File: src/rtl/hrange_stream.sv
// hrange_stream: signed range() generator with a ready/valid output.
// Emits base, base+step, base+2*step, ... while the value stays strictly on
// the near side of limit. The sign of step selects the direction; a zero
// step gives an empty range. Arithmetic is done one bit wider than WIDTH,
// so a step that would overflow ends the sequence instead of wrapping.
`timescale 1ns/1ps
module hrange_stream #(
  parameter int WIDTH   = 32,
  parameter int INDEX_W = 32
) (
  input  logic                      _clock,
  input  logic                      _reset,
  input  logic                      _start,
  input  logic signed [WIDTH-1:0]   base,
  input  logic signed [WIDTH-1:0]   limit,
  input  logic signed [WIDTH-1:0]   step,
  input  logic                      _output_ready,
  output logic signed [WIDTH-1:0]   _0,
  output logic [INDEX_W-1:0]        _index,
  output logic                      _valid,
  output logic                      _ready,
  output logic                      _busy
);

  typedef enum logic [1:0] {IDLE, EMIT, DONE} state_t;

  localparam logic [INDEX_W-1:0] IDX_ONE = INDEX_W'(1);

  state_t                  state;
  logic signed [WIDTH-1:0] lim_q;
  logic signed [WIDTH-1:0] step_q;

  // Widened operands: one extra sign bit keeps cur+step exact.
  logic signed [WIDTH:0]   cur_ext;
  logic signed [WIDTH:0]   step_q_ext;
  logic signed [WIDTH:0]   lim_q_ext;
  logic signed [WIDTH:0]   next_ext;
  logic signed [WIDTH:0]   base_ext;
  logic signed [WIDTH:0]   limit_ext;
  logic                    base_cont;
  logic                    next_cont;
  logic                    hs;

  // Continuation test: strictly before limit in the direction of step.
  // A zero step never continues, so it cannot produce an endless stream.
  function automatic logic cont(input logic signed [WIDTH:0]   x,
                                input logic signed [WIDTH:0]   lim,
                                input logic signed [WIDTH-1:0] stp);
    logic r;
    r = 1'b0;
    if (stp > 0)      r = (x < lim);
    else if (stp < 0) r = (x > lim);
    return r;
  endfunction

  // Next-value arithmetic and the two continuation decisions (fresh start
  // uses the live inputs, running sequence uses the latched ones).
  always_comb begin
    cur_ext    = {_0[WIDTH-1], _0};
    step_q_ext = {step_q[WIDTH-1], step_q};
    lim_q_ext  = {lim_q[WIDTH-1], lim_q};
    next_ext   = cur_ext + step_q_ext;
    base_ext   = {base[WIDTH-1], base};
    limit_ext  = {limit[WIDTH-1], limit};
    base_cont  = cont(base_ext, limit_ext, step);
    next_cont  = cont(next_ext, lim_q_ext, step_q);
    hs         = _valid && _output_ready;
  end

  // Control FSM with registered outputs. A start in any state wins: it
  // drops any pending element and suppresses the done pulse of the
  // abandoned run. _ready defaults low so it can only ever pulse.
  always_ff @(posedge _clock or posedge _reset) begin
    if (_reset) begin
      state  <= IDLE;
      lim_q  <= '0;
      step_q <= '0;
      _0     <= '0;
      _index <= '0;
      _valid <= 1'b0;
      _ready <= 1'b0;
      _busy  <= 1'b0;
    end else begin
      _ready <= 1'b0;
      if (_start) begin
        lim_q  <= limit;
        step_q <= step;
        _busy  <= 1'b1;
        if (base_cont) begin
          _0     <= base;
          _index <= '0;
          _valid <= 1'b1;
          state  <= EMIT;
        end else begin
          _valid <= 1'b0;
          state  <= DONE;
        end
      end else begin
        case (state)
          IDLE: ;
          EMIT: begin
            if (hs) begin
              if (next_cont) begin
                _0     <= next_ext[WIDTH-1:0];
                _index <= _index + IDX_ONE;
              end else begin
                _valid <= 1'b0;
                state  <= DONE;
              end
            end
          end
          DONE: begin
            _ready <= 1'b1;
            _busy  <= 1'b0;
            state  <= IDLE;
          end
          default: state <= IDLE;
        endcase
      end
    end
  end

endmodule

File: config.mk
export PLATFORM = asap7
export DESIGN_NAME = hrange_stream
export DESIGN_NICKNAME = d
export VERILOG_FILES = /design/src/rtl/hrange_stream.sv
export SDC_FILE = /design/constraint.sdc
export NUM_CORES = 1
export LEC_CHECK = 0
export BUFFER_PORTS_ARGS = -buffer_cell BUFx2_ASAP7_75t_R
export CAP_MARGIN = 20
export CORE_UTILIZATION = 30
export CORNER = WC
export CTS_CLUSTER_SIZE = 25
export DETAILED_ROUTE_END_ITERATION = 7
export HOLD_SLACK_MARGIN = 6.0
export PLACE_DENSITY = 0.5
export SLEW_MARGIN = 30
export SYNTH_ARGS = -nofsm -noshare
export SYNTH_HDL_FRONTEND = slang
export SYNTH_SLANG_ARGS = --single-unit
File: constraint.sdc
# times in ps, capacitances in fF
create_clock -name _clock -period 1170 [get_ports _clock]
set_input_delay 234 -clock _clock [delete_from_list [all_inputs] [get_ports _clock]]
set_output_delay 234 -clock _clock [all_outputs]
set_load 2 [all_outputs]
==> reports/qor.csv <==
stage;metric;value;unit
placement;pre-CTS WS;11.6;ps
clock_tree;H-Tree Depth;4;
floorplan;initial core utilization;0.305;
timing;max-slew violations;0;
pwr;Worst VDD drop;1.29;mV
setup_path;CP peak stage delay;110;ps
floorplan;die footprint;681;um^2
logic_synthesis;Yosys Warn Count;1;
logic_synthesis;Synth area leader;DFFASRHQNx1;
global_routing;GRT Residual Overflow;0;
clock_tree;TritonCTS Sinks;133;
global_routing;grt peak-use layer;M2;
drt;DRC errors left;0;
timing;# setup viols final;0;
logic_synthesis;Yosys reg bits;133;
floorplan;die width;26.1;um
setup_path;Max FO, Critical Path;14;
logic_synthesis;register area share after synthesis;0.290;
placement;Post-DP Area;198;um^2
layout;Antenna Cells;0;
pwr;Total Power;609;uW
logic_synthesis;post-synth top area share;0.290;
setup_path;CP Data Required Time;1258;ps
setup_path;slowest CP cell;DFFASRHQNx1;
logic_synthesis;most common cell in the synthesized netlist;INVx1;
global_routing;first-pass GRT wire length;7750;um
layout;area growth from synthesis to layout;18.9;%
setup_path;Worst EP arrival;1237;ps
setup_path;critical path class;flop to flop;
timing;Slew HR;0.321;
placement;dpl hpwl;4310;um
logic_synthesis;synthesized area per cell;0.128;um^2
setup_path;crit path capture type;flop;
timing;Hold Violations, Final;0;
status;outcome;finished clean;
timing;Clock Skew;20.4;ps
floorplan;io pins;167;
global_routing;global-route track usage on M3;0.188;
global_routing;largest net degree at the start of global routing;50;
global_routing;M2 GRT Util;0.216;
drt;final WL;5390;um
global_routing;M4 GRT Util;0.0335;
clock_tree;CTS Buffer Depth;2;
clock_tree;CTS buffer count;17;
floorplan;Core Region;571;um^2
drt;Vias/cell;7.88;
timing;worst-margin pin slew;217;ps
logic_synthesis;main flop type after synthesis;DFFASRHQNx1;
logic_synthesis;Synth area leaders;DFFASRHQNx1 29%, NAND2x1 6.7%, XNOR2x2 6.4%;
timing;final period demand of the worst path;1149;ps
logic_synthesis;post-synthesis cell type count;39;
run;Max Cap Viol;0;
setup_path;worst path cell trace;BUFx3 > INVx1 > FAx1 > MAJx2 > OA211x2 > OR3x1 > AOI211x1 > AO21x1 > XNOR2x2 > OA31x2 > OA211x2 > OA31x2 > OA21x2 > OA31x2 > BUFx3 > OAI21x1 > AND3x4 > BUFx10 > AND5x1 > AO21x1;
timing;Final Worst Setup Slack;21.0;ps
clock_tree;clock-pin slew on the worst setup and hold paths;19;ps
global_routing;Total GRT Usage;0.0943;
drt;Final ANT Viol Nets;0;
floorplan;die height;26.1;um
layout;Design Area, Final;207;um^2
drt;WL/cell;2.88;um
clock_tree;CTS root buf;BUFx8;
timing;achievable frequency;870;MHz
floorplan;Cell Rows;88;
logic_synthesis;top cells by count, synth;143 x INVx1, 134 x NAND2x1, 133 x DFFASRHQNx1;
setup_path;most used cell along the critical path;OA31x2;
placement;number of port buffers;166;
hold_path;min-delay worst type;flop to flop;
placement;placer congestion estimate;0.603;
pwr;Pwr Density;2940;mW/mm^2
drt;vias;14700;
global_routing;vias in the first global route;13000;
drt;Pre-antenna DRT Iters;4;
layout;Nets;1784;
setup_path;crit start category;flop;
timing;Tcrit/Tclk final;0.982;
logic_synthesis;Mapped Area;174;um^2
logic_synthesis;ys async rst share;1.00;
pwr;Leak;2.08;uW
logic_synthesis;Gate Count Post-Synth;1358;
drt;DRT iter0 DRCs;354;
clock_tree;hold_buf cts;0;
layout;share of layout cells above drive strength 1;0.403;
clock_tree;worst-skew pair later-pin latency;129;ps
clock_tree;CTS tree;built;
## state kept, by name (all words and copies together), names as in the netlist
| signal | count |
|---|---|
| _0 | 32 |
| _index | 32 |
| lim_q | 32 |
| step_q | 32 |
| state | 2 |
| _busy | 1 |
| _ready | 1 |
| _valid | 1 |
## layout by cell type, fill, tap and decap left out, types with 10 or more instances in the layout
master,synthesis,final
AND2x2,53,52
AND3x1,38,37
AND4x1,45,45
AND5x1,14,14
AO21x1,103,103
AO221x1,14,14
AO22x1,19,19
AO32x1,31,31
AOI211x1,12,12
AOI21x1,21,21
BUFx16f,0,18
BUFx2,81,234
DFFASRHQNx1,133,133
INVx1,143,141
MAJx2,30,30
NAND2x1,134,134
NOR2x1,37,37
OA211x2,35,35
OA21x2,99,99
OAI21x1,18,18
OR2x2,41,41
OR3x1,32,32
OR4x1,46,46
OR5x1,10,10
TIEHIx1,1,133
XNOR2x2,70,70
XOR2x2,42,42
## worst max-delay path, delay by kind of cell (launching register included)
family	cells	cell delay, ps
fa+ha+maj	2	102
simple gates	3	178
xor+xnor	1	58
compound gates	10	517
buf+inv	4	138
flops	1	110
## routing by layer
metal | up-vias | routed length, um
M7 | - | 0
M6 | 0 | 0
M5 | 2 | 150
M4 | 152 | 506
M3 | 859 | 2600
M2 | 8388 | 2130
M1 | 5339 | -
## cell type report
| type | count | area, um^2 |
|---|---|---|
| Tie cell | 133 | 5.82 |
| Sequential cell | 133 | 50.4 |
| Tap cell | 176 | 5.13 |
| Fill cell | 2853 | 364 |
| Inverter | 143 | 6.34 |
| Clock buffer | 23 | 6.42 |
| Multi-Input combinational cell | 1000 | 112 |
| Timing Repair Buffer | 254 | 20.1 |
| Clock inverter | 8 | 0.962 |
## through the flow
step	hold WS, ps	cells	utilization	TNS (ps)
after global routing	87.3	1870	0.363	-0.189
after detailed placement	84.3	1823	0.347	0
after global placement	83.6	1815	0.343	0
after CTS	84.2	1854	0.359	0
final	84.4	1870	0.363	0
after floorplan	79.1	1490	-	0
## where the power goes
| group | total, uW | internal, uW | switching (uW) | leakage [uW] |
|---|---|---|---|---|
| logic | 348 | 167 | 180 | 1.61 |
| clock network | 148 | 94.7 | 53.6 | 0.151 |
| registers | 113 | 98.0 | 14.2 | 0.313 |
## timing repair
item	4_1_cts	5_1_grt
pin swaps	1	6
setup buffers	0	15
endpoints found under the setup margin	1	56
gates resized for setup	2	11
gates cloned	0	1
## cells by family (layout without fill, tap and decap cells)
| logic type | after synthesis | count (layout) | synth area share |
|---|---|---|---|
| xor+xnor | 112 | 112 | 0.103 |
| fa+ha+maj | 32 | 32 | 0.0250 |
| flops | 133 | 133 | 0.290 |
| simple gates | 465 | 465 | 0.252 |
| other cells | 1 | 133 | 0.000251 |
| buf+inv | 224 | 428 | 0.0699 |
| compound gates | 391 | 391 | 0.260 |
## path summary, 6_finish.rpt
kind,start,to,slack (ps),depth (start not counted)
max in group asynchronous,_reset,step_q[22]$_DFFE_PP0P_,869,4
hold / removal,_busy$_DFFE_PP0P_,_busy$_DFFE_PP0P_,84,1
setup reg to reg,step_q[1]$_DFFE_PP0P_,_index[23]$_DFFE_PP0P_,21,20
min in group asynchronous,_reset,_index[27]$_DFFE_PP0P_,147,3
setup / recovery,step_q[1]$_DFFE_PP0P_,_index[23]$_DFFE_PP0P_,21,20
hold reg to reg,_busy$_DFFE_PP0P_,_busy$_DFFE_PP0P_,84,1
Note: power is estimated with default switching activity, not from simulation.
